`config.mk`:
```
export PLATFORM = asap7
export DESIGN_NAME = addsub_serial_acc_flat
export DESIGN_NICKNAME = d
export VERILOG_FILES = /design/src/rtl/addsub_pkg.sv /design/src/rtl/addsub_serial_acc_if.sv /design/src/rtl/addsub_digit.sv /design/src/rtl/addsub_serial_acc.sv /design/src/flat_wrapper.sv
export SDC_FILE = /design/constraint.sdc
export NUM_CORES = 1
export LEC_CHECK = 0
export ABC_AREA = 1
export BUFFER_PORTS_ARGS = -buffer_cell BUFx2_ASAP7_75t_R
export CAP_MARGIN = 30
export CORE_MARGIN = 1.5
export CORE_UTILIZATION = 50
export CORNER = BC
export CTS_CLUSTER_DIAMETER = 50
export DETAILED_ROUTE_END_ITERATION = 12
export PLACE_DENSITY = 0.82
export SYNTH_ARGS = -nofsm -noshare
export SYNTH_HDL_FRONTEND = slang
export SYNTH_SLANG_ARGS = --single-unit
```
`constraint.sdc`:
```
# times in ps, capacitances in fF
create_clock -name clk -period 570 [get_ports clk]
set_input_delay 28.5 -clock clk [delete_from_list [all_inputs] [get_ports clk]]
set_output_delay 28.5 -clock clk [all_outputs]
set_load 5 [all_outputs]
```
`src/rtl/addsub_pkg.sv`:
```
// Shared encodings for the digit-serial adder/subtractor: operation codes and FSM states.
// Imported by the top level and the testbench.
package addsub_pkg;

  localparam logic [1:0] OP_ADD     = 2'b00;
  localparam logic [1:0] OP_SUB     = 2'b01;
  localparam logic [1:0] OP_ACC_ADD = 2'b10;
  localparam logic [1:0] OP_ACC_SUB = 2'b11;

  typedef enum logic [1:0] {
    IDLE = 2'd0,
    RUN  = 2'd1,
    DONE = 2'd2
  } state_t;

endpackage

```
`src/rtl/addsub_serial_acc_if.sv`:
```
// Operand/result bundle for addsub_serial_acc: valid/ready request side and result/flag side.
// master drives operands and out_ready; slave is the arithmetic block.
interface addsub_serial_acc_if #(
  parameter int WIDTH = 16
);

  logic             in_valid;
  logic             in_ready;
  logic [1:0]       op;
  logic [WIDTH-1:0] a;
  logic [WIDTH-1:0] b;
  logic             cin;
  logic             out_valid;
  logic             out_ready;
  logic [WIDTH-1:0] result;
  logic             cout;
  logic             overflow;
  logic             zero;
  logic             negative;
  logic [WIDTH-1:0] acc;

  modport master (
    output in_valid, op, a, b, cin, out_ready,
    input  in_ready, out_valid, result, cout, overflow, zero, negative, acc
  );

  modport slave (
    input  in_valid, op, a, b, cin, out_ready,
    output in_ready, out_valid, result, cout, overflow, zero, negative, acc
  );

endinterface

```
`src/rtl/addsub_digit.sv`:
```
// Combinational DIGIT-bit ripple slice of 1-bit full adders.
// c_msb is the carry entering the slice's top bit, used for signed overflow.
module addsub_digit #(
  parameter int DIGIT = 4
) (
  input  logic [DIGIT-1:0] x,
  input  logic [DIGIT-1:0] y,
  input  logic             ci,
  output logic [DIGIT-1:0] s,
  output logic             co,
  output logic             c_msb
);

  always_comb begin
    logic c;
    s     = '0;
    c     = ci;
    c_msb = ci;
    for (int i = 0; i < DIGIT; i++) begin
      c_msb = c;
      s[i]  = x[i] ^ y[i] ^ c;
      c     = (x[i] & y[i]) | (c & (x[i] ^ y[i]));
    end
    co = c;
  end

endmodule

```
`src/rtl/addsub_serial_acc.sv`:
```
// Digit-serial add/sub with accumulator: WIDTH/DIGIT RUN cycles, LSB slice first.
// Result and flags are registered on the RUN->DONE edge and held until out_ready.
module addsub_serial_acc
  import addsub_pkg::*;
#(
  parameter int WIDTH = 16,
  parameter int DIGIT = 4
) (
  input logic               clk,
  input logic               rst_n,
  addsub_serial_acc_if.slave bus
);

  localparam int NDIG = WIDTH / DIGIT;
  localparam int CW   = (NDIG > 1) ? $clog2(NDIG) : 1;
  localparam logic [CW-1:0] LAST = CW'(NDIG - 1);

  if (WIDTH < 2 || DIGIT < 1 || (WIDTH % DIGIT) != 0) begin : g_param_check
    $error("addsub_serial_acc: WIDTH must be >= 2 and a multiple of DIGIT");
  end

  state_t           state_q, state_d;
  logic [WIDTH-1:0] x_q, x_d;
  logic [WIDTH-1:0] y_q, y_d;
  logic [WIDTH-1:0] sum_q, sum_d;
  logic             carry_q, carry_d;
  logic [CW-1:0]    cnt_q, cnt_d;
  logic             acc_op_q, acc_op_d;
  logic [WIDTH-1:0] result_q, result_d;
  logic             cout_q, cout_d;
  logic             ovf_q, ovf_d;
  logic             zero_q, zero_d;
  logic             neg_q, neg_d;
  logic [WIDTH-1:0] acc_q, acc_d;

  logic [DIGIT-1:0] dig_s;
  logic             dig_co;
  logic             dig_cm;

  // X and Y shift right each cycle, so the slice always sees the low digit.
  addsub_digit #(.DIGIT(DIGIT)) u_digit (
    .x     (x_q[DIGIT-1:0]),
    .y     (y_q[DIGIT-1:0]),
    .ci    (carry_q),
    .s     (dig_s),
    .co    (dig_co),
    .c_msb (dig_cm)
  );

  always_comb begin
    state_d  = state_q;
    x_d      = x_q;
    y_d      = y_q;
    sum_d    = sum_q;
    carry_d  = carry_q;
    cnt_d    = cnt_q;
    acc_op_d = acc_op_q;
    result_d = result_q;
    cout_d   = cout_q;
    ovf_d    = ovf_q;
    zero_d   = zero_q;
    neg_d    = neg_q;
    acc_d    = acc_q;

    case (state_q)
      IDLE: begin
        if (bus.in_valid) begin
          x_d      = bus.op[1] ? acc_q : bus.a;
          y_d      = bus.op[0] ? ~bus.b : bus.b;
          carry_d  = bus.cin ^ bus.op[0];
          sum_d    = '0;
          cnt_d    = '0;
          acc_op_d = bus.op[1];
          state_d  = RUN;
        end
      end
      RUN: begin
        x_d     = x_q >> DIGIT;
        y_d     = y_q >> DIGIT;
        sum_d   = (WIDTH'(dig_s) << (WIDTH - DIGIT)) | (sum_q >> DIGIT);
        carry_d = dig_co;
        cnt_d   = cnt_q + 1'b1;
        if (cnt_q == LAST) begin
          state_d  = DONE;
          result_d = sum_d;
          cout_d   = dig_co;
          ovf_d    = dig_co ^ dig_cm;
          zero_d   = (sum_d == '0);
          neg_d    = sum_d[WIDTH-1];
        end
      end
      DONE: begin
        if (bus.out_ready) begin
          state_d = IDLE;
          if (acc_op_q) acc_d = result_q;
        end
      end
      default: state_d = IDLE;
    endcase
  end

  always_ff @(posedge clk) begin
    if (!rst_n) begin
      state_q  <= IDLE;
      x_q      <= '0;
      y_q      <= '0;
      sum_q    <= '0;
      carry_q  <= 1'b0;
      cnt_q    <= '0;
      acc_op_q <= 1'b0;
      result_q <= '0;
      cout_q   <= 1'b0;
      ovf_q    <= 1'b0;
      zero_q   <= 1'b0;
      neg_q    <= 1'b0;
      acc_q    <= '0;
    end else begin
      state_q  <= state_d;
      x_q      <= x_d;
      y_q      <= y_d;
      sum_q    <= sum_d;
      carry_q  <= carry_d;
      cnt_q    <= cnt_d;
      acc_op_q <= acc_op_d;
      result_q <= result_d;
      cout_q   <= cout_d;
      ovf_q    <= ovf_d;
      zero_q   <= zero_d;
      neg_q    <= neg_d;
      acc_q    <= acc_d;
    end
  end

  assign bus.in_ready  = (state_q == IDLE);
  assign bus.out_valid = (state_q == DONE);
  assign bus.result    = result_q;
  assign bus.cout      = cout_q;
  assign bus.overflow  = ovf_q;
  assign bus.zero      = zero_q;
  assign bus.negative  = neg_q;
  assign bus.acc       = acc_q;

endmodule
```
`src/flat_wrapper.sv`:
```
// flat-port wrapper written by rule: the top's interface ports become plain ports
module addsub_serial_acc_flat import addsub_pkg::*;
#(
  parameter int WIDTH = 16,
  parameter int DIGIT = 4
)
  (clk, rst_n, bus_in_valid, bus_op, bus_a, bus_b, bus_cin, bus_out_ready, bus_in_ready, bus_out_valid, bus_result, bus_cout, bus_overflow, bus_zero, bus_negative, bus_acc);
  addsub_serial_acc_if #(.WIDTH(WIDTH)) bus_i ();
  input logic clk;
  input logic rst_n;
  input wire logic [$bits(bus_i.in_valid)-1:0] bus_in_valid;
  input wire logic [$bits(bus_i.op)-1:0] bus_op;
  input wire logic [$bits(bus_i.a)-1:0] bus_a;
  input wire logic [$bits(bus_i.b)-1:0] bus_b;
  input wire logic [$bits(bus_i.cin)-1:0] bus_cin;
  input wire logic [$bits(bus_i.out_ready)-1:0] bus_out_ready;
  output wire logic [$bits(bus_i.in_ready)-1:0] bus_in_ready;
  output wire logic [$bits(bus_i.out_valid)-1:0] bus_out_valid;
  output wire logic [$bits(bus_i.result)-1:0] bus_result;
  output wire logic [$bits(bus_i.cout)-1:0] bus_cout;
  output wire logic [$bits(bus_i.overflow)-1:0] bus_overflow;
  output wire logic [$bits(bus_i.zero)-1:0] bus_zero;
  output wire logic [$bits(bus_i.negative)-1:0] bus_negative;
  output wire logic [$bits(bus_i.acc)-1:0] bus_acc;
  assign bus_i.in_valid = bus_in_valid;
  assign bus_i.op = bus_op;
  assign bus_i.a = bus_a;
  assign bus_i.b = bus_b;
  assign bus_i.cin = bus_cin;
  assign bus_i.out_ready = bus_out_ready;
  assign bus_in_ready = bus_i.in_ready;
  assign bus_out_valid = bus_i.out_valid;
  assign bus_result = bus_i.result;
  assign bus_cout = bus_i.cout;
  assign bus_overflow = bus_i.overflow;
  assign bus_zero = bus_i.zero;
  assign bus_negative = bus_i.negative;
  assign bus_acc = bus_i.acc;
  addsub_serial_acc #(.WIDTH(WIDTH), .DIGIT(DIGIT)) u_core (.clk(clk), .rst_n(rst_n), .bus(bus_i));
endmodule
```
==> out/qor.yml, run 1 <==
outcome:
  outcome: "finished clean"
timing:
  grt_setup_unrepaired: "false"
  fmax_ghz: 3.215
  tns_ps: 0
  fin_crit_sh_pct: 54.58
  slew_headroom_pct: 55.18
  hold_violations: 0
  finalSetupViolCount: 0
  period_needed_ps: 311.1
  finalMaxSlewViolations: 0
  worstMarginPinSlew_ps: 143.4
  fin_skew_ps: 3.381
power:
  powerDensity_nw_per_um2: 6770
  leakagePower_nw: 43.88
  fin_total_pwr_mw: 0.4801
  vdd_ir_drop_max_mv: 4.124
layout:
  finalNonFillerCells: 643
  fillers: 622
  nets: 599
  multiInputGateArea_um2: 31.97
  final_common_cell: "DFFHQNx1"
  n_antenna_cell: 0
  final_cell_mix: "DFFHQNx1, NAND2x1, INVx1"
  synthToLayoutAreaGrowth_pct: 11.89
  layout-drive-gt1-share_pct: 29.95
  seq_area_um2: 24.79
floorplan:
  die_h_um: 14.26
  die_area_um2: 203.3
  io_pins: 77
  initial_core_util_pct: 50.97
  core-area_um2: 124.3
  die_width_um: 14.26
  num_rows: 41
drt:
  m2Wirelength_um: 478
  wl_per_cell_um: 1.880
  ant_nets: 0
  viasPerCell: 6.459
  dr_wl_m3_um: 567
  first_iter_violations: 58
  wl_m4_um: 106
  top_layer: "M5"
  dr.pass1.iters: 4
  drc: 0
  vias: 4153
  totalWireLength_um: 1209
synth:
  ys_warn_count: 1
  syn-cell-area_um2: 63.38
  ys_seq_elements: 85
  seq_area_frac_synth_pct: 39.11
  syn-instance-count: 501
  syn_area_per_cell_um2: 0.1265
  yosysTopAreaCellShare_pct: 39.11
  synth_nets: 544
  ys_types: 26
  yosys.area.top_type: "DFFHQNx1"
  synthTopCellsByArea: "DFFHQNx1, NAND2x1, AOI21x1"
clock_tree:
  path_clk_slew_ps: 20
  clockRootBuffer: "BUFx4"
  clk_path_buf_depth: 2
  cts.sinks: 85
  clock_latency_ps: 48
  cts_htree_levels: 3
  cts_tree: "built"
  cts_buffers: 9
  cts_resized: 0
  cts_hold_buf: 0
  cts_post_setup_buffers_inserted: 0
setup_path:
  crit_path_frequent_cell: "INVx2"
  critPathKind: "register to register"
  worstPathArrival_ps: 346
  critical_path_buf_inv_count: 2
  critPathTopFamily: "simple AND/OR/NAND/NOR gates"
  crit_slowest_cell: "NAND2x2"
  worstPathCellList: "INVx2 -> NOR2x2 -> NAND2x2 -> INVx2 -> AO21x1 -> AOI21x1"
  cp_slowest_stage_delay_ps: 71
  end_kind: "register"
  critPathLaunchType: "register"
  critPathRequiredTime_ps: 605
  cp_max_fo: 32
place:
  dpl.hpwl_um: 915
  globalplace.congestion: 0.5615
  dp_cells: 627
  port_buffers: 76
global_route:
  grt_max_degree: 38
  overflow: 0
  grt_pass1_wl_um: 1922
  grt_usage_pct: 7.176
  grt_pass1_vias: 3923
worst_hold_path:
  hold_class: "input port to register"
run:
  drv_cap: 0
-- cells by family after synthesis --
family | synth area share, %
buffers and inverters | 10.44
and+or+nand+nor | 20.45
xor gates and xnor gates | 4.555
AOI/OAI and AO/OA | 24.15
DFF | 39.11
adders and majority gates | 1.288
-- layer usage --
layer	vias to the layer above	track usage, %
M7	-	0
M5	0	3.108
M2	2205	16.25
M3	213	13.65
M1	1684	-
M6	0	0
M4	51	2.149
-- registers in the layout (all words and copies together) (netlist names), 2 cells and up --
name               cells
u_core.sum_q          12
u_core.state_q         2
u_core.bus.acc        16
u_core.bus.result     16
u_core.x_q            16
u_core.cnt_q           2
u_core.y_q            16
-- where the power goes --
group	total [mW]	leakage, nW	switching (mW)	internal, mW
Clock	0.161	1.63	0.0777	0.0829
Combinational	0.0809	28.3	0.0466	0.0342
Sequential	0.239	13.9	0.00443	0.234
Total	0.480	43.9	0.129	0.351
-- final timing paths --
kind	start	end	slack, ps	cells after the start
max reg2reg	u_core.state_q[1]$_SDFFE_PN0P_	u_core.bus.result[5]$_SDFFE_PN0P_	259	6
max	u_core.state_q[1]$_SDFFE_PN0P_	u_core.bus.result[5]$_SDFFE_PN0P_	259	6
min	bus_a[15]	u_core.x_q[15]$_SDFFE_PN0P_	5	4
min reg2reg	u_core.sum_q[5]$_SDFFE_PN0P_	u_core.bus.result[1]$_SDFFE_PN0P_	40	1
-- per-stage QoR --
| stage | setup slack, ps | cell area (µm²) | hold slack (ps) | utilization, % |
|---|---|---|---|---|
| finish | 258.9 | 70.92 | 5.456 | 57.04 |
| detailed placement | 269.8 | 68.91 | 39.72 | 55.42 |
| global placement | 276.9 | 68.58 | 39.54 | 55.16 |
| floorplan | 320.2 | 63.38 | 37.88 | - |
| global route | 246.0 | 70.92 | 4.081 | 57.04 |
| CTS | 263.9 | 70.92 | 5.601 | 57.04 |
-- synthesized netlist by cell type (all sizes together) --
master and number:
AND2 9, AND3 23, AO21 28, AOI21 45
AOI211 1, AOI22 26, BUF 35, DFFHQN 85
FA 4, INV 83, NAND2 85, NOR2 24
OA21 18, OA211 1, OA22 10, OAI21 2
OR2 3, OR4 1, XOR2 18
-- area by class of cell --
type / count / area share (%)
repair buffers: 79 / 8.512
well taps: 82 / 3.372
clock buffers: 15 / 2.734
clock inverters: 1 / 0.1028
inverters: 83 / 5.243
flip-flops and latches: 85 / 34.95
multi-input cells: 298 / 45.09
-- worst min-delay path, cell delays in order --
cell and delay (ps):
BUFx2 10, AO21x1 13, NAND2x1 8, AOI21x1 7
(Power assumes the default switching activity.)
==> run 2: changes to the inputs <==
Settings changed: ABC_AREA 1 to 0.
Clock period 570 ps to 320 ps, I/O delays scaled along.
==> out/qor.yml, run 2 <==
layout:
  fillers: 588  # -5.5%
  n_antenna_cell: 0  # unchanged
  synthToLayoutAreaGrowth_pct: 14.02
  layout-drive-gt1-share_pct: 51.18  # +21 points
  final_common_cell: "DFFHQNx1"
  final_cell_mix: "DFFHQNx1, BUFx2, AND2x2"
  nets: 548  # -8.5%
  finalNonFillerCells: 590  # -8.2%
timing:
  finalSetupViolCount: 0  # unchanged
  fmax_ghz: 3.917  # +22%
  fin_skew_ps: 3.189  # -0.1922 ps
  grt_setup_unrepaired: "false"
  whs_ps: 2.564  # -2.892 ps
  fin_crit_sh_pct: 79.79  # +25 points
  worstMarginPinSlew_ps: 121.6  # -21.82 ps
  period_needed_ps: 255.3  # -55.76 ps
  tns_ps: 0  # unchanged
  hold_violations: 0  # unchanged
  setup_ws_ps: 64.68  # -194.2 ps
  finalMaxSlewViolations: 0  # unchanged
  slew_headroom_pct: 62.00  # +6.8 points
synth:
  syn_area_per_cell_um2: 0.1384  # +9.4%
  syn-cell-area_um2: 60.74  # -4.2%
  seq_area_frac_synth_pct: 40.81  # +1.7 points
  synthTopCellsByArea: "DFFHQNx1, AND2x2, OA211x2"
  yosysTopAreaCellShare_pct: 40.81  # +1.7 points
  synth_ff_type: "DFFHQNx1"
  synth_common_cells: "DFFHQNx1, AND2x2, INVx1"
  synthArstFlopShare_pct: 0  # unchanged
  syn-instance-count: 439  # -12%
  ys_seq_elements: 85  # unchanged
  ys_warn_count: 1  # unchanged
  ys_types: 27  # +3.8%
  yosysMostFrequentCell: "DFFHQNx1"
  synth_nets: 482  # -11%
  yosys.area.top_type: "DFFHQNx1"
global_route:
  overflow: 0  # unchanged
  grt_usage_pct: 7.487  # +0.31 points
  grtUsagem2_pct: 17.14  # +0.90 points
  grt_busiest_layer: "M2"
  grt_max_degree: 45  # +18%
  use_m3_pct: 13.98  # +0.34 points
  grt_pass1_wl_um: 1899  # -1.2%
  grt_util_m4_pct: 2.074  # -0.075 points
  grt_pass1_vias: 3859  # -1.6%
drt:
  viasPerCell: 6.849  # +6.0%
  totalWireLength_um: 1203  # -0.50%
  drc: 0  # unchanged
  wl_per_cell_um: 2.039  # +8.4%
  dr.pass1.iters: 4  # unchanged
  vias: 4041  # -2.7%
  first_iter_violations: 136  # +130%
  ant_nets: 0  # unchanged
setup_path:
  r2r-start: "u_core.y_q[0]$_SDFFE_PN0P_"
  cp_slowest_stage_delay_ps: 61  # -10 ps
  critPathLaunchType: "register"
  r2r_end: "u_core.bus.result[15]$_SDFFE_PN0P_"
  end_kind: "register"
  cp_max_fo: 3  # -91%
  r2r_slack_ps: 65  # -194 ps
  critPathKind: "register to register"
  startpoint: "u_core.y_q[0]$_SDFFE_PN0P_"
  crit_path_frequent_cell: "FAx1"
  worstPathArrival_ps: 297  # -50 ps
  crit_slowest_cell: "FAx1"
  critPathRequiredTime_ps: 361  # -244 ps
  worstPathCellList: "FAx1 -> FAx1 -> INVx1 -> FAx1 -> INVx1 -> FAx1 -> NAND2x1 -> OA211x2"
  reg2regPathDepth: 8  # +2
floorplan:
  num_rows: 40  # -2.4%
  die_area_um2: 196.6  # -3.3%
  initial_core_util_pct: 51.31  # +0.33 points
  die_h_um: 14.02  # -1.7%
  io_pins: 77  # unchanged
  core-area_um2: 118.4  # -4.8%
  die_width_um: 14.02  # -1.7%
run:
  drv_cap: 0  # unchanged
outcome:
  outcome: "finished clean"
clock_tree:
  clockRootBuffer: "BUFx4"
  cts_htree_levels: 3  # unchanged
  cts_tree: "built"
  cts.sinks: 85  # unchanged
  cts_resized: 0  # unchanged
  path_clk_slew_ps: 21  # about the same
  clk_path_buf_depth: 2  # unchanged
  cts_hold_buf: 5  # +5
  cts_post_setup_buffers_inserted: 0  # unchanged
  cts_buffers: 9  # unchanged
  clock_latency_ps: 49  # about the same
power:
  leakagePower_nw: 45.29  # +3.2%
  powerDensity_nw_per_um2: 12670  # +87%
  vdd_ir_drop_max_mv: 5.710  # +38%
place:
  globalplace.congestion: 0.5563  # -0.93%
  port_buffers: 76  # unchanged
  dp_cells: 568  # -9.4%
  dpl.hpwl_um: 881.9  # -3.6%
  place_ws_ps: 61.01  # -208.8 ps
worst_hold_path:
  hold_class: "input port to register"
  holdPathEnd: "u_core.y_q[8]$_SDFFE_PN0P_"
  hold_start: "bus_b[8]"
  holdPathStages: 4  # unchanged
-- run 2: changes by cell type in the layout (fill, tap and decap cells not counted), moves of 24 or more --
cell / previous run / this run
AND2x2: 9 / 52
AO21x1: 28 / 4
AOI21x1: 45 / 1
AOI22x1: 26 / 0
INVx1: 78 / 50
NAND2x1: 84 / 38
OA211x2: 1 / 35
-- run 2: per-stage QoR --
step	util [%]	instance area (µm²)	total power, mW
6_report	58.50	69.26	0.8772
5_1_grt	58.50	69.26	0.8951
4_1_cts	58.44	69.18	0.8777
3_5_place_dp	55.90	66.18	0.5550
3_3_place_gp	55.90	66.18	0.5542
2_1_floorplan	-	60.74	0.5386
-- run 2: worst max path at each step --
| stage | endpoint | slack, ps | cells after the start |
|---|---|---|---|
| floorplan | u_core.bus.zero$_SDFFE_PN0P_ | 74 | 8 |
| global placement | u_core.bus.result[15]$_SDFFE_PN0P_ | 67 | 8 |
| detailed placement | u_core.bus.result[15]$_SDFFE_PN0P_ | 61 | 8 |
| CTS | u_core.bus.result[15]$_SDFFE_PN0P_ | 63 | 8 |
| global route | u_core.bus.result[15]$_SDFFE_PN0P_ | 52 | 8 |
| finish | u_core.bus.result[15]$_SDFFE_PN0P_ | 65 | 8 |
-- run 2: final cells by class --
type	instances	area [µm²]	share of cell area, %
Inverter	51	2.274	3.284
Tap cell	80	2.333	3.368
Clock inverter	3	0.5395	0.7789
Sequential cell	85	24.79	35.79
Clock buffer	13	2.100	3.032
Multi-Input combinational cell	270	30.72	44.36
Timing Repair Buffer	88	6.503	9.389
-- run 2: worst max-delay path, delay by kind of cell (launching register included) --
| family | cells | cell delay (ps) |
|---|---|---|
| buf+inv | 2 | 29 |
| simple gates | 1 | 20 |
| fa+ha+maj | 4 | 130 |
| flops | 1 | 47 |
| compound gates | 1 | 22 |
-- run 2: layer usage --
metal	wire (µm)	vias up
M1	-	1590
M2	446	2122
M3	562	260
M4	117	69
M5	76	0
M6	0	0
M7	0	-
-- run 2: cells by family after synthesis --
group	Yosys count	synth area share (%)
simple gates	142	20.86
compound gates	106	23.62
flops	85	40.81
buf+inv	84	8.617
xor+xnor	18	4.753
fa+ha+maj	4	1.344
-- run 2: where the power goes --
| group | total, mW | switching, mW | internal (mW) |
|---|---|---|---|
| registers | 0.425 | 0.0103 | 0.414 |
| logic | 0.116 | 0.0589 | 0.0575 |
| clock network | 0.336 | 0.153 | 0.184 |
==> run 3: changes to the inputs <==
Settings changed: PLACE_DENSITY 0.82 to 0.85.
Clock period 320 ps to 220 ps, I/O delays scaled along.
==> out/qor.yml, run 3 (same netlist as run 2, synthesis figures left out) <==
global_route:
  overflow: 0  # unchanged
  grt_pass1_wl_um: 1916  # +0.90%
  grt_usage_pct: 7.483  # about the same
  grt_pass1_vias: 3947  # +2.3%
  grt_max_degree: 73  # +62%
worst_hold_path:
  hold_start: "bus_a[12]"
  holdPathStages: 5  # +1
  hold_class: "input port to register"
  holdPathEnd: "u_core.x_q[12]$_SDFFE_PN0P_"
clock_tree:
  clk_path_buf_depth: 2  # unchanged
  cts.sinks: 85  # unchanged
  cts_buffers: 9  # unchanged
  clock_latency_ps: 48  # about the same
  clockRootBuffer: "BUFx4"
  cts_htree_levels: 3  # unchanged
  path_clk_slew_ps: 21  # about the same
  cts_tree: "built"
  cts_resized: 0  # unchanged
timing:
  worstMarginPinSlew_ps: 89.74  # -31.86 ps
  fmax_ghz: 4.219  # +7.7%
  fin_crit_sh_pct: 107.7  # +28 points
  setup_ws_ps: -17.02  # -81.70 ps
  slew_headroom_pct: 71.96  # +10 points
  fin_skew_ps: 3.017  # -0.1719 ps
  period_needed_ps: 237.0  # -18.30 ps
  finalMaxSlewViolations: 0  # unchanged
  grt_setup_unrepaired: "true"
  hold_violations: 0  # unchanged
  whs_ps: 1.434  # -1.130 ps
  finalSetupViolCount: 4  # +4
setup_path:
  critPathLaunchType: "register"
  r2r_end: "u_core.bus.zero$_SDFFE_PN0P_"
  r2r-start: "u_core.x_q[0]$_SDFFE_PN0P_"
  critPathKind: "register to register"
  critPathRequiredTime_ps: 261  # -101 ps
  end_kind: "register"
  cp_max_fo: 3  # unchanged
  r2r_slack_ps: -17  # -82 ps
  startpoint: "u_core.x_q[0]$_SDFFE_PN0P_"
  worstPathArrival_ps: 278  # -19 ps
  reg2regPathDepth: 9  # +1
place:
  place_ws_ps: -26.67  # -87.68 ps
  dp_cells: 574  # +1.1%
  globalplace.congestion: 0.5807  # +4.4%
  dpl.hpwl_um: 873.7  # -0.93%
  port_buffers: 76  # unchanged
drt:
  m2Wirelength_um: 451  # +1.1%
  first_iter_violations: 64  # -53%
  wl_m4_um: 114  # -2.6%
  viasPerCell: 6.693  # -2.3%
  dr.pass1.iters: 4  # unchanged
  totalWireLength_um: 1204  # about the same
  drc: 0  # unchanged
  vias: 4096  # +1.4%
  ant_nets: 0  # unchanged
  dr_wl_m3_um: 576  # +2.5%
  wl_per_cell_um: 1.967  # -3.5%
floorplan:
  die_width_um: 14.02  # unchanged
  die_area_um2: 196.6  # unchanged
  num_rows: 40  # unchanged
  die_h_um: 14.02  # unchanged
  core-area_um2: 118.4  # unchanged
  io_pins: 77  # unchanged
  initial_core_util_pct: 51.31  # unchanged
layout:
  final_common_cell: "BUFx2"
  finalNonFillerCells: 612  # +3.7%
  layout-drive-gt1-share_pct: 53.20  # +2.0 points
  n_antenna_cell: 0  # unchanged
  nets: 570  # +4.0%
  final_cell_mix: "BUFx2, DFFHQNx1, AND2x2"
  synthToLayoutAreaGrowth_pct: 16.59
outcome:
  violations: "negative setup slack"
  outcome: "complete, but fails checks"
power:
  clkPwrFrac_pct: 35.4  # -2.9 points
  power.switching_mw: 0.3291  # +48%
  pwr-share-seq_pct: 49.7  # +1.3 points
  vdd_ir_drop_max_mv: 9.939  # +74%
  pwr-share-comb_pct: 14.9  # +1.6 points
  swShare_pct: 26.52  # +1.2 points
  leakagePower_nw: 47.05  # +3.9%
  internal-power_mw: 0.9121  # +39%
  powerDensity_nw_per_um2: 17530  # +38%
run:
  drv_cap: 0  # unchanged
-- run 3: cell count changes in the layout (fill, tap and decap cells not counted), moves of 2 or more --
cell / previous run / this run
INVx6: 1 / 3
BUFx2: 83 / 96
BUFx6f: 0 / 6
BUFx3: 6 / 8
-- run 3: worst max-delay path by stage --
stage / end / slack, ps / depth (start not counted)
4_1_cts: u_core.bus.zero$_SDFFE_PN0P_ / -15 / 9
6_report: u_core.bus.zero$_SDFFE_PN0P_ / -17 / 9
5_1_grt: u_core.bus.zero$_SDFFE_PN0P_ / -25 / 9
3_3_place_gp: u_core.bus.zero$_SDFFE_PN0P_ / -23 / 8
2_1_floorplan: u_core.bus.zero$_SDFFE_PN0P_ / -19 / 8
3_5_place_dp: u_core.bus.zero$_SDFFE_PN0P_ / -27 / 8
-- run 3: what timing repair did --
item                       CTS  global route
pin swaps                    5             3
hold buffers                20             0
hold endpoints to repair    20             0
setup endpoints to repair    4             8
setup buffers                1             1
-- run 3: metrics by stage --
step	utilization (%)	cell area, µm²	power (mW)	setup TNS (ps)
detailed placement	56.64	67.05	0.8133	-89.11
floorplan	-	60.74	0.7835	-60.40
global placement	56.64	67.05	0.8121	-70.55
global route	59.82	70.82	1.267	-94.68
finish	59.82	70.82	1.241	-53.62
CTS	59.74	70.73	1.240	-47.79
-- run 3: metal layers --
layer | global-route usage [%] | vias up | share of wire, %
M1 | - | 1634 | -
M7 | 0 | - | 0
M4 | 2.880 | 61 | 9.5
M5 | 2.522 | 0 | 5.1
M6 | 0 | 0 | 0
M2 | 16.49 | 2163 | 37
M3 | 14.68 | 238 | 48
-- run 3: layout make-up --
class / instances / area (µm²)
tap: 80 / 2.333
sequential: 85 / 24.79
timing repair buffer: 110 / 8.573
clock inverter: 4 / 0.4228
fill: 553 / 47.57
clock buffer: 12 / 1.706
multi-input combinational: 270 / 30.72
inverter: 51 / 2.274
-- run 3: worst max-delay path, cell delays in order, from the launching register on --
cell      delay (ps)
DFFHQNx1          47
FAx1              29
FAx1              18
INVx1             13
FAx1              18
INVx1             14
FAx1              36
BUFx3             20
AND4x1            22
AO21x1            13
-- run 3: power groups by stage --
stage | Sequential (mW) | Clock (mW) | Combinational, mW
final | 0.617 | 0.440 | 0.184
after global routing | 0.618 | 0.457 | 0.191
after CTS | 0.617 | 0.440 | 0.183
after detailed placement | 0.640 | 0 | 0.173
after global placement | 0.640 | 0 | 0.172
after floorplan | 0.639 | 0 | 0.145
